File: config.mk
export PLATFORM = ihp-sg13g2
export DESIGN_NAME = spi_slave
export DESIGN_NICKNAME = d
export VERILOG_FILES = /design/src/rtl/spi_pkg.sv /design/src/rtl/spi_input_sync.sv /design/src/rtl/spi_slave.sv
export SDC_FILE = /design/constraint.sdc
export NUM_CORES = 1
export LEC_CHECK = 0
export ABC_AREA = 1
export BUFFER_PORTS_ARGS = -buffer_cell sg13g2_buf_2
export CAP_MARGIN = 25
export CORE_MARGIN = 20
export CORE_UTILIZATION = 34
export CTS_CLUSTER_DIAMETER = 40
export CTS_CLUSTER_SIZE = 7
export DETAILED_ROUTE_END_ITERATION = 16
export HOLD_SLACK_MARGIN = 0.1
export PLACE_DENSITY = 0.54
export SETUP_SLACK_MARGIN = 0.15
export SLEW_MARGIN = 20
export SYNTH_ARGS = -nofsm -noshare
export SYNTH_HDL_FRONTEND = slang
export SYNTH_SLANG_ARGS = --single-unit
File: constraint.sdc
create_clock -name i_CLK -period 1 [get_ports i_CLK]
set_clock_uncertainty 0.05 [all_clocks]
set_input_delay 0.1 -clock i_CLK [delete_from_list [all_inputs] [get_ports i_CLK]]
set_output_delay 0.1 -clock i_CLK [all_outputs]
set_load 0.02 [all_outputs]
File: src/rtl/spi_pkg.sv
// Shared SPI definitions: mode decode, byte geometry and link FSM states.
package spi_pkg;

    localparam int c_BITS_PER_BYTE = 8;

    typedef enum logic {
        IDLE   = 1'b0,
        ACTIVE = 1'b1
    } spi_state_t;

    // Clock polarity: modes 2 and 3 idle SCLK high.
    function automatic logic cpol(input int mode);
        return (mode >= 32'sd2);
    endfunction

    // Clock phase: odd modes sample on the trailing edge.
    function automatic logic cpha(input int mode);
        return ((mode % 32'sd2) == 32'sd1);
    endfunction

endpackage

File: src/rtl/spi_input_sync.sv
// Brings one asynchronous pin into the i_CLK domain and flags its edges.
module spi_input_sync #(
    parameter logic c_RESET_VAL = 1'b0
) (
    input  logic i_CLK,
    input  logic i_RESET_n,
    input  logic pin_i,
    output logic level_o,
    output logic rise_o,
    output logic fall_o
);

    logic meta_q;
    logic sync_q;
    logic hist_q;

    // Two-stage synchronizer followed by a history flop for edge detection.
    always_ff @(posedge i_CLK or negedge i_RESET_n) begin
        if (!i_RESET_n) begin
            meta_q <= c_RESET_VAL;
            sync_q <= c_RESET_VAL;
            hist_q <= c_RESET_VAL;
        end else begin
            meta_q <= pin_i;
            sync_q <= meta_q;
            hist_q <= sync_q;
        end
    end

    assign level_o = sync_q;
    assign rise_o  = sync_q & ~hist_q;
    assign fall_o  = ~sync_q & hist_q;

endmodule

File: src/rtl/spi_slave.sv
// SPI responder: oversampled pins, byte-wide TX holding register and RX output.
module spi_slave
    import spi_pkg::*;
#(
    parameter int         c_SPI_MODE  = 3,
    parameter logic [7:0] c_IDLE_BYTE = 8'hFF
) (
    input  logic       i_CLK,
    input  logic       i_RESET_n,
    input  logic [7:0] i_TX_BYTE,
    input  logic       i_TX_DV,
    output logic       o_TX_READY,
    output logic       o_TX_UNDERRUN,
    output logic       o_RX_DV,
    output logic [7:0] o_RX_BYTE,
    input  logic       i_SPI_CLK,
    input  logic       i_SPI_CS_n,
    input  logic       i_SPI_MOSI,
    output logic       o_SPI_MISO,
    output logic       o_SPI_MISO_EN
);

    localparam logic c_CPOL = cpol(c_SPI_MODE);
    localparam logic c_CPHA = cpha(c_SPI_MODE);
    localparam int   c_CNT_W = $clog2(c_BITS_PER_BYTE);
    localparam logic [c_CNT_W-1:0] c_LAST_BIT = c_CNT_W'(c_BITS_PER_BYTE - 1);
    localparam logic [c_CNT_W-1:0] c_CNT_ZERO = {c_CNT_W{1'b0}};

    logic sclk_level_s, sclk_rise_s, sclk_fall_s;
    logic cs_level_s, cs_rise_s, cs_fall_s;
    logic mosi_level_s, mosi_rise_s, mosi_fall_s;
    logic leading_s, trailing_s, sample_s, shift_s, load_s;
    logic unused_s;

    spi_state_t        state_q, state_d;
    logic [c_CNT_W-1:0] bit_cnt_q, bit_cnt_d;
    logic [7:0]        rx_shift_q, rx_shift_d;
    logic [7:0]        tx_shift_q, tx_shift_d;
    logic [7:0]        hold_q, hold_d;
    logic              hold_empty_q, hold_empty_d;
    logic [7:0]        rx_byte_q, rx_byte_d;
    logic              rx_dv_q, rx_dv_d;
    logic              underrun_q, underrun_d;
    logic              miso_q, miso_d;
    logic              miso_en_q, miso_en_d;

    spi_input_sync #(.c_RESET_VAL(c_CPOL)) u_sclk_sync (
        .i_CLK(i_CLK), .i_RESET_n(i_RESET_n), .pin_i(i_SPI_CLK),
        .level_o(sclk_level_s), .rise_o(sclk_rise_s), .fall_o(sclk_fall_s)
    );

    spi_input_sync #(.c_RESET_VAL(1'b1)) u_cs_sync (
        .i_CLK(i_CLK), .i_RESET_n(i_RESET_n), .pin_i(i_SPI_CS_n),
        .level_o(cs_level_s), .rise_o(cs_rise_s), .fall_o(cs_fall_s)
    );

    spi_input_sync #(.c_RESET_VAL(1'b0)) u_mosi_sync (
        .i_CLK(i_CLK), .i_RESET_n(i_RESET_n), .pin_i(i_SPI_MOSI),
        .level_o(mosi_level_s), .rise_o(mosi_rise_s), .fall_o(mosi_fall_s)
    );

    // Only the MOSI level and the CS/SCLK transitions drive the datapath.
    assign unused_s = ^{sclk_level_s, cs_level_s, mosi_rise_s, mosi_fall_s};

    // Leading edge leaves the idle level; CPHA picks which edge samples.
    assign leading_s  = c_CPOL ? sclk_fall_s : sclk_rise_s;
    assign trailing_s = c_CPOL ? sclk_rise_s : sclk_fall_s;
    assign sample_s   = c_CPHA ? trailing_s : leading_s;
    assign shift_s    = c_CPHA ? leading_s  : trailing_s;

    // Next-state logic for the link FSM, shift registers and fabric handshakes.
    always_comb begin
        state_d      = state_q;
        bit_cnt_d    = bit_cnt_q;
        rx_shift_d   = rx_shift_q;
        tx_shift_d   = tx_shift_q;
        hold_d       = hold_q;
        hold_empty_d = hold_empty_q;
        rx_byte_d    = rx_byte_q;
        rx_dv_d      = 1'b0;
        underrun_d   = 1'b0;
        miso_d       = miso_q;
        miso_en_d    = miso_en_q;
        load_s       = 1'b0;

        if (i_TX_DV && hold_empty_q) begin
            hold_d       = i_TX_BYTE;
            hold_empty_d = 1'b0;
        end else begin
            hold_d = hold_q;
        end

        case (state_q)
            IDLE: begin
                if (cs_fall_s) begin
                    state_d    = ACTIVE;
                    miso_en_d  = 1'b1;
                    bit_cnt_d  = c_CNT_ZERO;
                    rx_shift_d = 8'h00;
                    load_s     = ~c_CPHA;
                end else begin
                    miso_en_d = 1'b0;
                end
            end
            ACTIVE: begin
                if (cs_rise_s) begin
                    // Frame aborted or finished: drop any partial byte.
                    state_d    = IDLE;
                    miso_en_d  = 1'b0;
                    bit_cnt_d  = c_CNT_ZERO;
                    rx_shift_d = 8'h00;
                end else if (sample_s) begin
                    rx_shift_d = {rx_shift_q[6:0], mosi_level_s};
                    if (bit_cnt_q == c_LAST_BIT) begin
                        bit_cnt_d = c_CNT_ZERO;
                        rx_byte_d = {rx_shift_q[6:0], mosi_level_s};
                        rx_dv_d   = 1'b1;
                    end else begin
                        bit_cnt_d = bit_cnt_q + 1'b1;
                    end
                end else if (shift_s) begin
                    // A zero count at a shift edge marks a byte boundary.
                    if (bit_cnt_q == c_CNT_ZERO) begin
                        load_s = 1'b1;
                    end else begin
                        tx_shift_d = {tx_shift_q[6:0], 1'b0};
                        miso_d     = tx_shift_q[6];
                    end
                end else begin
                    state_d = ACTIVE;
                end
            end
            default: begin
                state_d   = IDLE;
                miso_en_d = 1'b0;
            end
        endcase

        if (load_s) begin
            if (!hold_empty_q) begin
                tx_shift_d   = hold_q;
                hold_empty_d = 1'b1;
            end else if (i_TX_DV) begin
                // Byte arriving on the load cycle bypasses the holding register.
                tx_shift_d   = i_TX_BYTE;
                hold_empty_d = 1'b1;
            end else begin
                tx_shift_d = c_IDLE_BYTE;
                underrun_d = 1'b1;
            end
            miso_d = tx_shift_d[7];
        end else begin
            underrun_d = 1'b0;
        end
    end

    // State and output registers.
    always_ff @(posedge i_CLK or negedge i_RESET_n) begin
        if (!i_RESET_n) begin
            state_q      <= IDLE;
            bit_cnt_q    <= c_CNT_ZERO;
            rx_shift_q   <= 8'h00;
            tx_shift_q   <= 8'h00;
            hold_q       <= 8'h00;
            hold_empty_q <= 1'b1;
            rx_byte_q    <= 8'h00;
            rx_dv_q      <= 1'b0;
            underrun_q   <= 1'b0;
            miso_q       <= 1'b0;
            miso_en_q    <= 1'b0;
        end else begin
            state_q      <= state_d;
            bit_cnt_q    <= bit_cnt_d;
            rx_shift_q   <= rx_shift_d;
            tx_shift_q   <= tx_shift_d;
            hold_q       <= hold_d;
            hold_empty_q <= hold_empty_d;
            rx_byte_q    <= rx_byte_d;
            rx_dv_q      <= rx_dv_d;
            underrun_q   <= underrun_d;
            miso_q       <= miso_d;
            miso_en_q    <= miso_en_d;
        end
    end

    assign o_TX_READY    = hold_empty_q;
    assign o_TX_UNDERRUN = underrun_q;
    assign o_RX_DV       = rx_dv_q;
    assign o_RX_BYTE     = rx_byte_q;
    assign o_SPI_MISO    = miso_q;
    assign o_SPI_MISO_EN = miso_en_q;

endmodule

File: ihp-sg13g2_excerpts/config.mk
# From ihp-sg13g2/config.mk (excerpt)
# The design's config.mk overrides what is set with ?=.
export DONT_USE_CELLS += \
sg13g2_lgcp_1 \
sg13g2_sighold \
sg13g2_slgcp_1 \
sg13g2_dfrbp_2
export IO_PLACER_V ?= Metal2
export IO_PLACER_H ?= Metal3
export CORE_MARGIN ?= 17.5
export PLACE_DENSITY ?= 0.65
export MIN_ROUTING_LAYER    ?= Metal2
export MAX_ROUTING_LAYER    ?= Metal5
File: ihp-sg13g2_excerpts/tech.lef
# From ihp-sg13g2/lef/sg13g2_tech.lef (excerpt)
LAYER Metal1
  TYPE ROUTING ;
  DIRECTION HORIZONTAL ;
  PITCH 0.42 ;
  WIDTH 0.16 ;
END Metal1
LAYER Metal2
  TYPE ROUTING ;
  DIRECTION VERTICAL ;
  PITCH 0.48 ;
  WIDTH 0.20 ;
END Metal2
LAYER Metal3
  TYPE ROUTING ;
  DIRECTION HORIZONTAL ;
  PITCH 0.42 ;
  WIDTH 0.20 ;
END Metal3
LAYER Metal4
  TYPE ROUTING ;
  DIRECTION VERTICAL ;
  PITCH 0.48 ;
  WIDTH 0.20 ;
END Metal4
LAYER Metal5
  TYPE ROUTING ;
  DIRECTION HORIZONTAL ;
  PITCH 0.42 ;
  WIDTH 0.20 ;
END Metal5
# From ihp-sg13g2/lef/sg13g2_stdcell.lef (excerpt)
SITE CoreSite
  CLASS CORE ;
  SIZE 0.48 BY 3.78 ;
END CoreSite
File: ihp-sg13g2_excerpts/setRC.tcl
# From ihp-sg13g2/setRC.tcl (excerpt)
# kohm/um and pF/um, for estimates until the routed wires are extracted.
set_layer_rc -layer Metal2 -resistance 2.53519E-03 -capacitance 1.69121E-04
set_layer_rc -layer Metal3 -resistance 1.54329E-03 -capacitance 1.82832E-04
set_layer_rc -layer Metal4 -resistance 6.31424E-04 -capacitance 1.66454E-04
set_layer_rc -layer Metal5 -resistance 6.84051E-04 -capacitance 8.57431E-05
set_wire_rc -signal -resistance 2.07259E-03 -capacitance 1.73072E-04
set_wire_rc -clock -resistance 2.48603E-03 -capacitance 1.44812E-04
File: ihp-sg13g2_excerpts/cells.lib
/* An excerpt, not the whole library; the values are those that the flow read. Cells: for some kinds
   of gate, the type with the most instances after synthesis of run 1. It also covers part of the
   worst setup path after layout of run 1. Some of that path's arcs have their delay table, with
   only the index points near the path's slews and loads. Further tables are examples, with their
   first few index points only. Everything else is left out. */
/* ihp-sg13g2/lib/sg13g2_stdcell_typ_1p20V_25C.lib */
library (sg13g2_stdcell_typ_1p20V_25C) {
  delay_model : table_lookup;
  capacitive_load_unit (1,pf);
  leakage_power_unit : "1pW";
  time_unit : "1ns";
  voltage_unit : "1V";
  input_threshold_pct_fall : 50;
  input_threshold_pct_rise : 50;
  nom_temperature : 25;
  nom_voltage : 1.2;
  output_threshold_pct_fall : 50;
  output_threshold_pct_rise : 50;
  slew_lower_threshold_pct_fall : 20;
  slew_lower_threshold_pct_rise : 20;
  slew_upper_threshold_pct_fall : 80;
  slew_upper_threshold_pct_rise : 80;
  operating_conditions (sg13g2_stdcell_typ_1p20V_25C) {
    process : 1;
    temperature : 25;
    voltage : 1.2;
  }
  lu_table_template (TIMING_DELAY_7x7ds1) {
    variable_1 : input_net_transition;
    variable_2 : total_output_net_capacitance;
  }
  power_lut_template (passive_POWER_7x1ds1) {
    variable_1 : input_transition_time;
  }
  cell (sg13g2_buf_2) {
    area : 9.072;
    pin (X) {
      direction : "output";
      function : "A";
      timing () {
        related_pin : "A";
        timing_sense : positive_unate;
        timing_type : combinational;
        cell_fall (TIMING_DELAY_7x7ds1) {
          index_1 ("0.0186, 0.0966");
          index_2 ("0.001, 0.0468");
          values ( \
            "0.0610477, 0.122568", \
            "0.0973287, 0.160149" \
          );
        }
      }
    }
    pin (A) {
      direction : "input";
      capacitance : 0.00261926;
      rise_capacitance : 0.002663;
      fall_capacitance : 0.00257552;
    }
  }
  cell (sg13g2_dfrbpq_1) {
    area : 48.9888;
    cell_leakage_power : 510.516;
    pin (Q) {
      direction : "output";
      function : "IQ";
    }
    pin (CLK) {
      direction : "input";
      capacitance : 0.00276968;
      rise_capacitance : 0.00296935;
      fall_capacitance : 0.00253673;
      internal_power () {
        rise_power (passive_POWER_7x1ds1) {
          index_1 ("0.0186, 0.0966, 0.174");
          values ( \
            "0.0110468, 0.0106605, 0.0106869" \
          );
        }
      }
    }
    pin (D) {
      direction : "input";
      capacitance : 0.00141962;
      rise_capacitance : 0.00140953;
      fall_capacitance : 0.00142972;
    }
    pin (RESET_B) {
      direction : "input";
      capacitance : 0.00508666;
      rise_capacitance : 0.00509659;
      fall_capacitance : 0.00507838;
    }
    ff (IQ,IQN) {
      clear : "RESET_B'";
      clocked_on : "CLK";
      next_state : "D";
    }
  }
  cell (sg13g2_inv_4) {
    area : 10.8864;
    pin (Y) {
      direction : "output";
      function : "!(A)";
      timing () {
        related_pin : "A";
        timing_sense : negative_unate;
        timing_type : combinational;
        cell_fall (TIMING_DELAY_7x7ds1) {
          index_1 ("0.0186, 0.0966");
          index_2 ("0.001, 0.0936, 0.156");
          values ( \
            "0.0162646, 0.0721143, 0.106943", \
            "0.0319803, 0.117677, 0.155566" \
          );
        }
      }
    }
    pin (A) {
      direction : "input";
      capacitance : 0.0112211;
      rise_capacitance : 0.0114223;
      fall_capacitance : 0.0110198;
    }
  }
  cell (sg13g2_nand2_1) {
    area : 7.2576;
    cell_leakage_power : 81.2456;
    pin (Y) {
      direction : "output";
      function : "!(A*B)";
    }
    pin (A) {
      direction : "input";
      capacitance : 0.00288593;
      rise_capacitance : 0.00292764;
      fall_capacitance : 0.00284422;
    }
    pin (B) {
      direction : "input";
      capacitance : 0.00297812;
      rise_capacitance : 0.00309603;
      fall_capacitance : 0.0028602;
    }
  }
  cell (sg13g2_nand2_2) {
    area : 10.8864;
    pin (Y) {
      direction : "output";
      function : "!(A*B)";
      timing () {
        related_pin : "A";
        timing_sense : negative_unate;
        timing_type : combinational;
        cell_rise (TIMING_DELAY_7x7ds1) {
          index_1 ("0.0186, 0.0966, 0.174");
          index_2 ("0.001, 0.0468");
          values ( \
            "0.0204448, 0.0866931", \
            "0.0389719, 0.129352", \
            "0.0479238, 0.162963" \
          );
        }
      }
    }
    pin (A) {
      direction : "input";
      capacitance : 0.00559162;
      rise_capacitance : 0.00568422;
      fall_capacitance : 0.00549903;
    }
    pin (B) {
      direction : "input";
      capacitance : 0.00571313;
      rise_capacitance : 0.00595231;
      fall_capacitance : 0.00547395;
    }
  }
  cell (sg13g2_nor2_1) {
    area : 7.2576;
    cell_leakage_power : 82.9235;
    pin (Y) {
      direction : "output";
      function : "!(A+B)";
    }
    pin (A) {
      direction : "input";
      capacitance : 0.00304068;
      rise_capacitance : 0.00301218;
      fall_capacitance : 0.00306918;
    }
    pin (B) {
      direction : "input";
      capacitance : 0.00291906;
      rise_capacitance : 0.00299277;
      fall_capacitance : 0.00284534;
    }
  }
  cell (sg13g2_nor2_2) {
    area : 10.8864;
    pin (Y) {
      direction : "output";
      function : "!(A+B)";
      timing () {
        related_pin : "B";
        timing_sense : negative_unate;
        timing_type : combinational;
        cell_rise (TIMING_DELAY_7x7ds1) {
          index_1 ("0.0186, 0.0966");
          index_2 ("0.001, 0.0234");
          values ( \
            "0.0310609, 0.0993172", \
            "0.0515849, 0.133242" \
          );
        }
      }
    }
    pin (A) {
      direction : "input";
      capacitance : 0.00580332;
      rise_capacitance : 0.0057576;
      fall_capacitance : 0.00584904;
    }
    pin (B) {
      direction : "input";
      capacitance : 0.00560432;
      rise_capacitance : 0.00575112;
      fall_capacitance : 0.00545751;
    }
  }
}
* Cells and area after synthesis of run 1, for the excerpt's cell types
** Cells by type
- nand2_1 :: count 61, area 442.7 sq um
- dfrbpq_1 :: count 47, area 2302.5 sq um
- nor2_1 :: count 39, area 283.0 sq um
- nand2_2 :: count 5, area 54.4 sq um
- nor2_2 :: count 3, area 32.7 sq um
- inv_4 :: count 2, area 21.8 sq um
- other types (13) :: count 71, area 631.4 sq um
- all cells :: count 228, area 3768.5 sq um

* Cell delays on the worst setup path of the routed design of run 1
Loads are pin plus wire capacitance. Wire resistance can move a delay away from a plain table lookup.
** Launch
- Path type :: register to register
- Launch clock arrival :: 0.2202 ns
** Arc by arc
- dfrbpq_2 :: timing arc CLK->Q, transitions rise->rise, wire delay to the input 0.0000 ns, input slew 0.0419 ns, fanout 2, output load 0.0135 pF, arc delay 0.1982 ns, arrival at the output 0.4185 ns
- inv_4 :: timing arc A->Y, transitions rise->fall, wire delay to the input 0.0000 ns, input slew 0.0408 ns, fanout 2, output load 0.0088 pF, arc delay 0.0262 ns, arrival at the output 0.4447 ns
- nand2_2 :: timing arc A->Y, transitions fall->rise, wire delay to the input 0.0000 ns, input slew 0.0165 ns, fanout 3, output load 0.0134 pF, arc delay 0.0377 ns, arrival at the output 0.4824 ns
- nand2_2 :: timing arc A->Y, transitions rise->fall, wire delay to the input 0.0001 ns, input slew 0.0412 ns, fanout 4, output load 0.0167 pF, arc delay 0.0703 ns, arrival at the output 0.5529 ns
- buf_2 :: timing arc A->X, transitions fall->fall, wire delay to the input 0.0001 ns, input slew 0.0642 ns, fanout 1, output load 0.0080 pF, arc delay 0.0918 ns, arrival at the output 0.6448 ns
- nor2b_2 :: timing arc A->Y, transitions fall->rise, wire delay to the input 0.0001 ns, input slew 0.0267 ns, fanout 3, output load 0.0229 pF, arc delay 0.0984 ns, arrival at the output 0.7433 ns
- buf_2 :: timing arc A->X, transitions rise->rise, wire delay to the input 0.0004 ns, input slew 0.1089 ns, fanout 3, output load 0.0192 pF, arc delay 0.1256 ns, arrival at the output 0.8693 ns
- nand2_2 :: timing arc A->Y, transitions rise->fall, wire delay to the input 0.0002 ns, input slew 0.0515 ns, fanout 1, output load 0.0082 pF, arc delay 0.0538 ns, arrival at the output 0.9233 ns
- nor2_2 :: timing arc B->Y, transitions fall->rise, wire delay to the input 0.0001 ns, input slew 0.0411 ns, fanout 1, output load 0.0037 pF, arc delay 0.0456 ns, arrival at the output 0.9690 ns
- nor2_1 :: timing arc A->Y, transitions rise->fall, wire delay to the input 0.0000 ns, input slew 0.0369 ns, fanout 1, output load 0.0017 pF, arc delay 0.0331 ns, arrival at the output 1.0022 ns
** At the end point
- Arrival time :: 1.0022 ns
- Data required time :: 1.0707 ns
- Setup slack :: 0.0686 ns

==> out/metrics.cfg, run 1 <==
[sta]
slew_headroom_pct = 89.9
finalHoldViolCount = 0
period_share_pct = 93.1
rsz0062_at_grt = true
fmax_mhz = 1070
finalSetupTns_ps = 0
drv_slew = 0
finalCriticalPeriod_ps = 931
finalSetupViolations = 0
worstMarginPinSlew_ps = 253
drv_fanout = 0

[placement]
io_buffers = 26
place.gp.congestion = 0.481
hpwl_um = 4390
placed_cells = 272

[synth]
synth.distinct_cells = 19
synth_fp_nets = 242
avgSynthCellArea_um2 = 16.5
synth.top_cell.area_share_pct = 61.1
ys_seq_area_share_pct = 61.1
syn_area_um2 = 3770
syn_inst = 228
synth_area_leaders = dfrbpq_1 61%, nand2_1 12%, nor2_1 7.5%, nand3_1 6.3%, a21oi_1 2.6%
yosysWarnings = 1
yosysTopAreaCell = dfrbpq_1
ys_ff_latch = 47

[final_layout]
final_cells = 325
layout_commonest_cell = dfrbpq_1
final_cell_mix = 43 x dfrbpq_1, 41 x buf_2, 36 x nand2_1
diodes = 0
layout-drive-gt1-share_pct = 36.6
nNetsFinal = 334
area_growth_pct = 33.2

[global_routing]
grt_max_degree = 9
first_global_vias = 1901
grt_util_all_layers_pct = 4.33
gr-total-overflow = 0
grt_first_pass_wirelength_um = 10700
antenna_found_initial = 0

[clock_tree]
max-clock-path-buffers = 2
cts.htree.levels = 3
cts_made_buffers = 9
clk_pin_slew_ps = 50
cts.sinks = 47
cts-root-buf = buf_4
cts_tree = built
clk_latency_ps = 230

[die]
die_area_um2 = 21100
core_area_um2 = 10700
io_pins = 27
die_x_um = 145
start_util_pct = 35.1
rows = 27
n_tap_cell = 0
die_y_um = 145

[job]
maxCapViolations = 0

[pwr]
pwr_density_cell_nw_per_um2 = 942
p_leak_nw = 385
peakVddDrop_uv = 10900
power.total_mw = 4.73

[worst_setup_path]
required_ps = 1070
r2r_setup_slack_ps = 70
worst-r2r-cell-count = 9
critPathLaunchType = flop
worst_ep_arrival_time_ps = 1000
end_kind = flop
path_max_fanout = 4
crit_type = reg2reg

[run_status]
status = finished, final reports clean

[detailed_routing]
ant_nets = 0
drt-pass1-iter-count = 4
drtIter0Drc = 39
drt_wl_total_um = 6380
vias = 1676
drc = 0
via_per_inst = 5.16
wire_per_inst_um = 19.6

[worst_hold_path]
hold_class = in2async

## stage by stage
stage / hold slack (ps) / utilization (%) / setup WS (ps) / cell area, um^2
floorplan: 82.2 / - / 145 / 3770
global placement: 135 / 38.9 / 49.6 / 4180
detailed placement: 134 / 38.9 / 39.5 / 4180
CTS: 112 / 45.1 / 104 / 4830
global route: 106 / 46.8 / 30.3 / 5020
finish: 115 / 46.8 / 68.6 / 5020
## timing repair
| item | CTS | global route |
|---|---|---|
| endpoints found under the setup margin | 25 | 29 |
| setup buffers | 17 | 7 |
| endpoints found under the hold margin | 16 | 0 |
| gates resized for setup | 30 | 31 |
| hold buffers | 13 | 0 |
| pin swaps | 11 | 15 |
## power by group
part           switching [mW]  internal, mW
registers               0.102          2.99
logic                   0.444         0.376
clock network           0.419         0.401
## per-layer routing
layer / routed length [um] / global-route usage, %
Metal2: 3650 / 10.6
Metal3: 2700 / 7.11
Metal4: 21 / 0
Metal5: 0 / 0
## layout make-up
class	instances	area (um^2)
fill	651	5710
sequential	47	2310
multi-input combinational	156	1420
timing repair buffer	87	985
clock buffer	15	174
inverter	19	122
clock inverter	1	5.44
## worst max-delay path: stages (launching register included)
cell      delay, ps
dfrbpq_2        200
inv_4            30
nand2_2          40
nand2_2          70
buf_2            90
nor2b_2         100
buf_2           130
nand2_2          50
nor2_2           50
nor2_1           30
## cell usage after synthesis
cell type	number
nand2_1	61
dfrbpq_1	47
nor2_1	39
nand3_1	26
inv_1	16
a21oi_1	11
nand2_2	5
nand2b_1	3
nand4_1	3
nor2_2	3
buf_1	2
buf_4	2
buf_8	2
inv_4	2
nor3_1	2
inv_2	1
nor2b_2	1
nor4_1	1
o21ai_1	1
## logic make-up after synthesis
logic type | count (synthesis) | synth area share (%)
buffers and inverters | 25 | 5.49
DFF | 47 | 61.1
AOI/OAI and AO/OA | 12 | 2.89
and+or+nand+nor | 144 | 30.5
## registers in the layout (all words and copies together) (netlist names), 3 cells and up
name	count
hold_q	8
o_RX_BYTE	8
rx_shift_q	7
tx_shift_q	7
bit_cnt_q	3
## path summary, 6_finish.rpt
kind	startpoint	end
worst max-delay path	u_cs_sync.level_o	tx_shift_q[4]
worst min-delay path	i_RESET_n	bit_cnt_q[1]
worst max register to register	u_cs_sync.level_o	tx_shift_q[4]
worst min register to register	u_cs_sync.meta_q	u_cs_sync.level_o
max in group asynchronous	i_RESET_n	hold_q[5]
min in group i_CLK	i_TX_DV	hold_q[3]
No activity file was read; power rests on OpenSTA's default activity.
==> inputs of run 2 (changes only) <==
--- a/config.mk
+++ b/config.mk
@@ -15,6 +15,7 @@
 export DETAILED_ROUTE_END_ITERATION = 16
 export HOLD_SLACK_MARGIN = 0.1
 export PLACE_DENSITY = 0.54
+export RECOVER_POWER = 25
 export SETUP_SLACK_MARGIN = 0.15
 export SLEW_MARGIN = 20
 export SYNTH_ARGS = -nofsm -noshare
==> run 2 against run 1 <==
Effect of this change: critical path type unchanged; highest routed layer unchanged; final area decreased by 0.47%; fmax increased by 1.2%; register-to-register slack about the same; final cell count unchanged; non-clock buffer count unchanged; setup slack improved by 11 ps; die area unchanged.
==> out/metrics.cfg, run 2 (synthesis gave the netlist of run 1 again) <==
[run_status]
status = finished, final reports clean

[sta]
worstMarginPinSlew_ps = 253
drv_slew = 0
drv_fanout = 0
fmax_mhz = 1090
rsz0062_at_grt = true
finalSetupViolations = 0
finalHoldViolCount = 0
period_share_pct = 92.0
slew_headroom_pct = 89.9
layout_setup_ws_ps = 79.7
finalCriticalPeriod_ps = 920
finalSetupTns_ps = 0

[detailed_routing]
drt-pass1-iter-count = 4
wire_per_inst_um = 19.7
ant_nets = 0
vias = 1679
drc = 0
drt_wl_total_um = 6390
via_per_inst = 5.17
drtIter0Drc = 40

[worst_setup_path]
crit_type = reg2reg
crit_start = u_cs_sync.level_o
worst_ep_arrival_time_ps = 990
crit_family = simple AND/OR/NAND/NOR gates
path_max_fanout = 4
required_ps = 1070
end_kind = flop
r2r_setup_slack_ps = 80
crit_cells = 9
r2r_start = u_cs_sync.level_o
critPathLaunchType = flop
critPathSlowestCell = dfrbpq_2
crit_buf_inv = 3
worst-r2r-cell-count = 9
crit_chain = inv_4 -> nand2_2 -> nand2_2 -> buf_2 -> nor2b_2 -> buf_2 -> nand2_2 -> nor2_2 -> nor2_1
crit_top_cell = nand2_2
max_stage_delay_ps = 200

[die]
start_util_pct = 35.1
die_area_um2 = 21100
die_x_um = 145
rows = 27
n_tap_cell = 0
die_y_um = 145
core_area_um2 = 10700
io_pins = 27

[final_layout]
area_growth_pct = 32.6
utilization_pct = 46.6
final_cells = 325
final_cell_mix = 43 x dfrbpq_1, 37 x buf_2, 36 x nand2_1
nNetsFinal = 334
diodes = 0
layout-drive-gt1-share_pct = 35.1
fillers = 654
layout_commonest_cell = dfrbpq_1

[pwr]
swShare_pct = 20.5
p_switching_uw = 967
p_seq_share_pct = 65.4
pwr-share-comb_pct = 17.2
p_int_mw = 3.76
peakVddDrop_uv = 10900
p_clk_share_pct = 17.4
pwr_density_cell_nw_per_um2 = 946
p_leak_nw = 385

[global_routing]
antenna_found_initial = 0
grt_util_all_layers_pct = 4.33
gr-total-overflow = 0
grt_first_pass_wirelength_um = 10700
grt_max_degree = 9
first_global_vias = 1901

[placement]
post-place-ws_ps = 39.5
hpwl_um = 4390
placed_cells = 272
io_buffers = 26
place.gp.congestion = 0.481

[clock_tree]
cts.sinks = 47
cts_tree = built
max-clock-path-buffers = 2
cts.htree.levels = 3
cts_made_buffers = 9
clk_latency_ps = 230
cts-root-buf = buf_4
clk_pin_slew_ps = 50

[worst_hold_path]
hold_class = in2reg
worstHoldStart = i_TX_DV
holdPathStages = 4

[job]
maxCapViolations = 0

-- run 2: cell type report --
class | instances | area [um^2] | area share [%]
Sequential cell | 47 | 2310 | 46.2
Multi-Input combinational cell | 156 | 1420 | 28.5
Timing Repair Buffer | 87 | 962 | 19.2
Clock buffer | 15 | 174 | 3.49
Inverter | 19 | 122 | 2.43
Clock inverter | 1 | 5.44 | 0.109
-- run 2: power by group through the flow --
stage	clock network, mW	registers, mW	logic, mW
floorplan	0	3.11	0.435
global placement	0	3.11	0.659
detailed placement	0	3.12	0.664
CTS	0.856	3.09	0.792
global route	0.926	3.11	0.920
finish	0.822	3.09	0.814
-- run 2: worst paths after layout --
check                                    end
max reg2reg                    tx_shift_q[4]
max                            tx_shift_q[4]
min                                hold_q[3]
min in group asynchronous      rx_shift_q[4]
max in group asynchronous          hold_q[5]
min reg2reg                u_cs_sync.level_o
-- run 2: timing repair --
action	CTS	global route
hold buffers	13	0
setup endpoints to repair	25	29
pin swaps	11	15
endpoints found under the hold margin	16	0
setup buffers	17	7
gates resized for setup	30	31
-- run 2: per-layer routing --
metal	track usage [%]	up-vias	wire (um)
Metal4	0	0	25
Metal1	-	952	-
Metal2	10.6	719	3640
Metal5	0	-	0
Metal3	7.11	8	2720
-- run 2: worst register-to-register path: stages (launching register included) --
cell	delay (ps)
dfrbpq_2	200
inv_4	30
nand2_2	40
nand2_2	70
buf_2	90
nor2b_2	90
buf_2	120
nand2_2	50
nor2_2	50
nor2_1	30
-- run 2: per-stage QoR --
stage          hold WS (ps)  area [um^2]  power (mW)
6_report                124         5000        4.73
5_1_grt                 126         5000        4.95
4_1_cts                 112         4830        4.73
3_5_place_dp            134         4180        3.78
3_3_place_gp            135         4180        3.77
2_1_floorplan          82.2         3770        3.54
==> inputs of run 3 (changes only) <==
--- a/config.mk
+++ b/config.mk
@@ -13,6 +13,7 @@
 export CTS_CLUSTER_DIAMETER = 40
 export CTS_CLUSTER_SIZE = 7
 export DETAILED_ROUTE_END_ITERATION = 16
+export GPL_TIMING_DRIVEN = 0
 export HOLD_SLACK_MARGIN = 0.1
 export PLACE_DENSITY = 0.54
 export RECOVER_POWER = 25
==> constraint.sdc (replaced) <==
create_clock -name i_CLK -period 0.9 [get_ports i_CLK]
set_clock_uncertainty 0.05 [all_clocks]
set_input_delay 0.09 -clock i_CLK [delete_from_list [all_inputs] [get_ports i_CLK]]
set_output_delay 0.09 -clock i_CLK [all_outputs]
set_load 0.02 [all_outputs]
==> run 3 against run 2 <==
Effect of this change: the run now ends with setup timing unresolved; wire length grew 15%; worst hold slack gained 17 ps; sequential share of layout area shrank 3.8 points.
==> out/metrics.cfg, run 3 (synthesis gave the netlist of run 1 again) <==
[placement]
place.gp.congestion = 0.484
post-place-ws_ps = -440
placed_cells = 273
place_area_um2 = 4190
hpwl_um = 4770
io_buffers = 26

[clock_tree]
cts-root-buf = buf_4
max-clock-path-buffers = 2
cts_tree = built
clk_latency_ps = 230
cts_made_buffers = 9
cts.sinks = 47
clk_pin_slew_ps = 50
cts.htree.levels = 3

[pwr]
peakVddDrop_uv = 14300
swShare_pct = 20.8
pwr-share-comb_pct = 21.6
p_leak_nw = 369
p_int_mw = 4.38
power.total_mw = 5.54
p_clk_share_pct = 16.3
p_seq_share_pct = 62.1
p_switching_mw = 1.15
pwr_density_cell_nw_per_um2 = 1020

[worst_hold_path]
hold-path-endpoint = hold_q[4]
holdPathStages = 5
hold_class = in2reg
worstHoldStart = i_TX_DV

[sta]
finalHoldViolCount = 0
fmax_mhz = 1040
hold-worst-slack_ps = 142
worstMarginPinSlew_ps = 242
layout_setup_ws_ps = -57.1
slew_headroom_pct = 90.4
drv_fanout = 0
period_share_pct = 106
finalSetupTns_ps = -517
rsz0062_at_grt = true
finalSetupViolations = 18
drv_slew = 0
finalCriticalPeriod_ps = 957

[final_layout]
layout-drive-gt1-share_pct = 38.6
final_cell_mix = 45 x nand2_1, 41 x dfrbpq_1, 34 x buf_2
fin_area_um2 = 5450
utilization_pct = 50.8
nNetsFinal = 347
final_cells = 337
layout_commonest_cell = nand2_1
diodes = 0
area_growth_pct = 44.7
fillers = 623

[detailed_routing]
drc = 0
ant_nets = 0
drt_wl_total_um = 7340
drt-pass1-iter-count = 4
via_per_inst = 5.23
wire_per_inst_um = 21.8
vias = 1763
drtIter0Drc = 98

[worst_setup_path]
r2r_setup_slack_ps = -60
rr_endpoint = o_SPI_MISO
path_max_fanout = 6
worst-r2r-cell-count = 9
end_kind = flop
crit_type = reg2reg
critPathLaunchType = flop
worst_ep_arrival_time_ps = 1030
required_ps = 970
r2r_start = o_TX_READY

[die]
io_pins = 27
start_util_pct = 35.1
die_y_um = 145
die_area_um2 = 21100
core_area_um2 = 10700
n_tap_cell = 0
die_x_um = 145
rows = 27

[global_routing]
first_global_vias = 1941
gr-total-overflow = 0
grt_max_degree = 9
antenna_found_initial = 0
grt_util_all_layers_pct = 4.87
grt_first_pass_wirelength_um = 11500

[run_status]
violations = setup timing
status = complete, but fails checks

[job]
maxCapViolations = 0

[run 3: critical path, cell delays in order, from the launching register on]
cell	delay, ps
dfrbpq_1	190
buf_8	80
buf_16	70
inv_8	20
nand2_2	60
buf_4	110
nor2_2	80
nor2_1	60
nor2_1	80
nor2_1	40
[run 3: worst max path at each step]
stage / from / to / slack (ps) / cells after the start
2_1_floorplan: u_cs_sync.level_o / tx_shift_q[3] / 40 / 8
3_3_place_gp: bit_cnt_q[1] / tx_shift_q[6] / -120 / 6
3_5_place_dp: o_TX_READY / tx_shift_q[0] / -440 / 10
4_1_cts: o_TX_READY / tx_shift_q[5] / -50 / 10
5_1_grt: u_cs_sync.level_o / o_RX_BYTE[1] / -100 / 9
6_report: o_TX_READY / o_SPI_MISO / -60 / 9
[run 3: what timing repair did]
action | in CTS | in global routing
hold buffers | 11 | 1
endpoints found under the setup margin | 47 | 40
endpoints found under the hold margin | 19 | 2
setup buffers | 33 | 4
pin swaps | 14 | 9
gates resized for setup | 76 | 23
[run 3: final cells by class]
type / count / area [um^2] / area share (%)
plain buffers: 6 / 127 / 2.33
flip-flops and latches: 47 / 2310 / 42.4
clock buffers: 14 / 167 / 3.06
multi-input cells: 156 / 1440 / 26.4
inverters: 19 / 127 / 2.33
repair buffers: 94 / 1280 / 23.4
clock inverters: 1 / 5.44 / 0.0998
[run 3: power groups by stage]
stage               registers [mW]  clock network, mW  logic, mW
floorplan                     3.45                  0      0.503
global placement              3.46                  0      0.699
detailed placement            3.46                  0      0.749
CTS                           3.43              0.938       1.08
global route                  3.46               1.01       1.31
finish                        3.44              0.901       1.20
[run 3: routing by layer]
layer | global-route usage (%) | vias to the layer above | routed length [um]
Metal1 | - | 979 | -
Metal2 | 11.7 | 764 | 3930
Metal3 | 8.23 | 20 | 3300
Metal4 | 0 | 0 | 110
Metal5 | 0 | - | 0
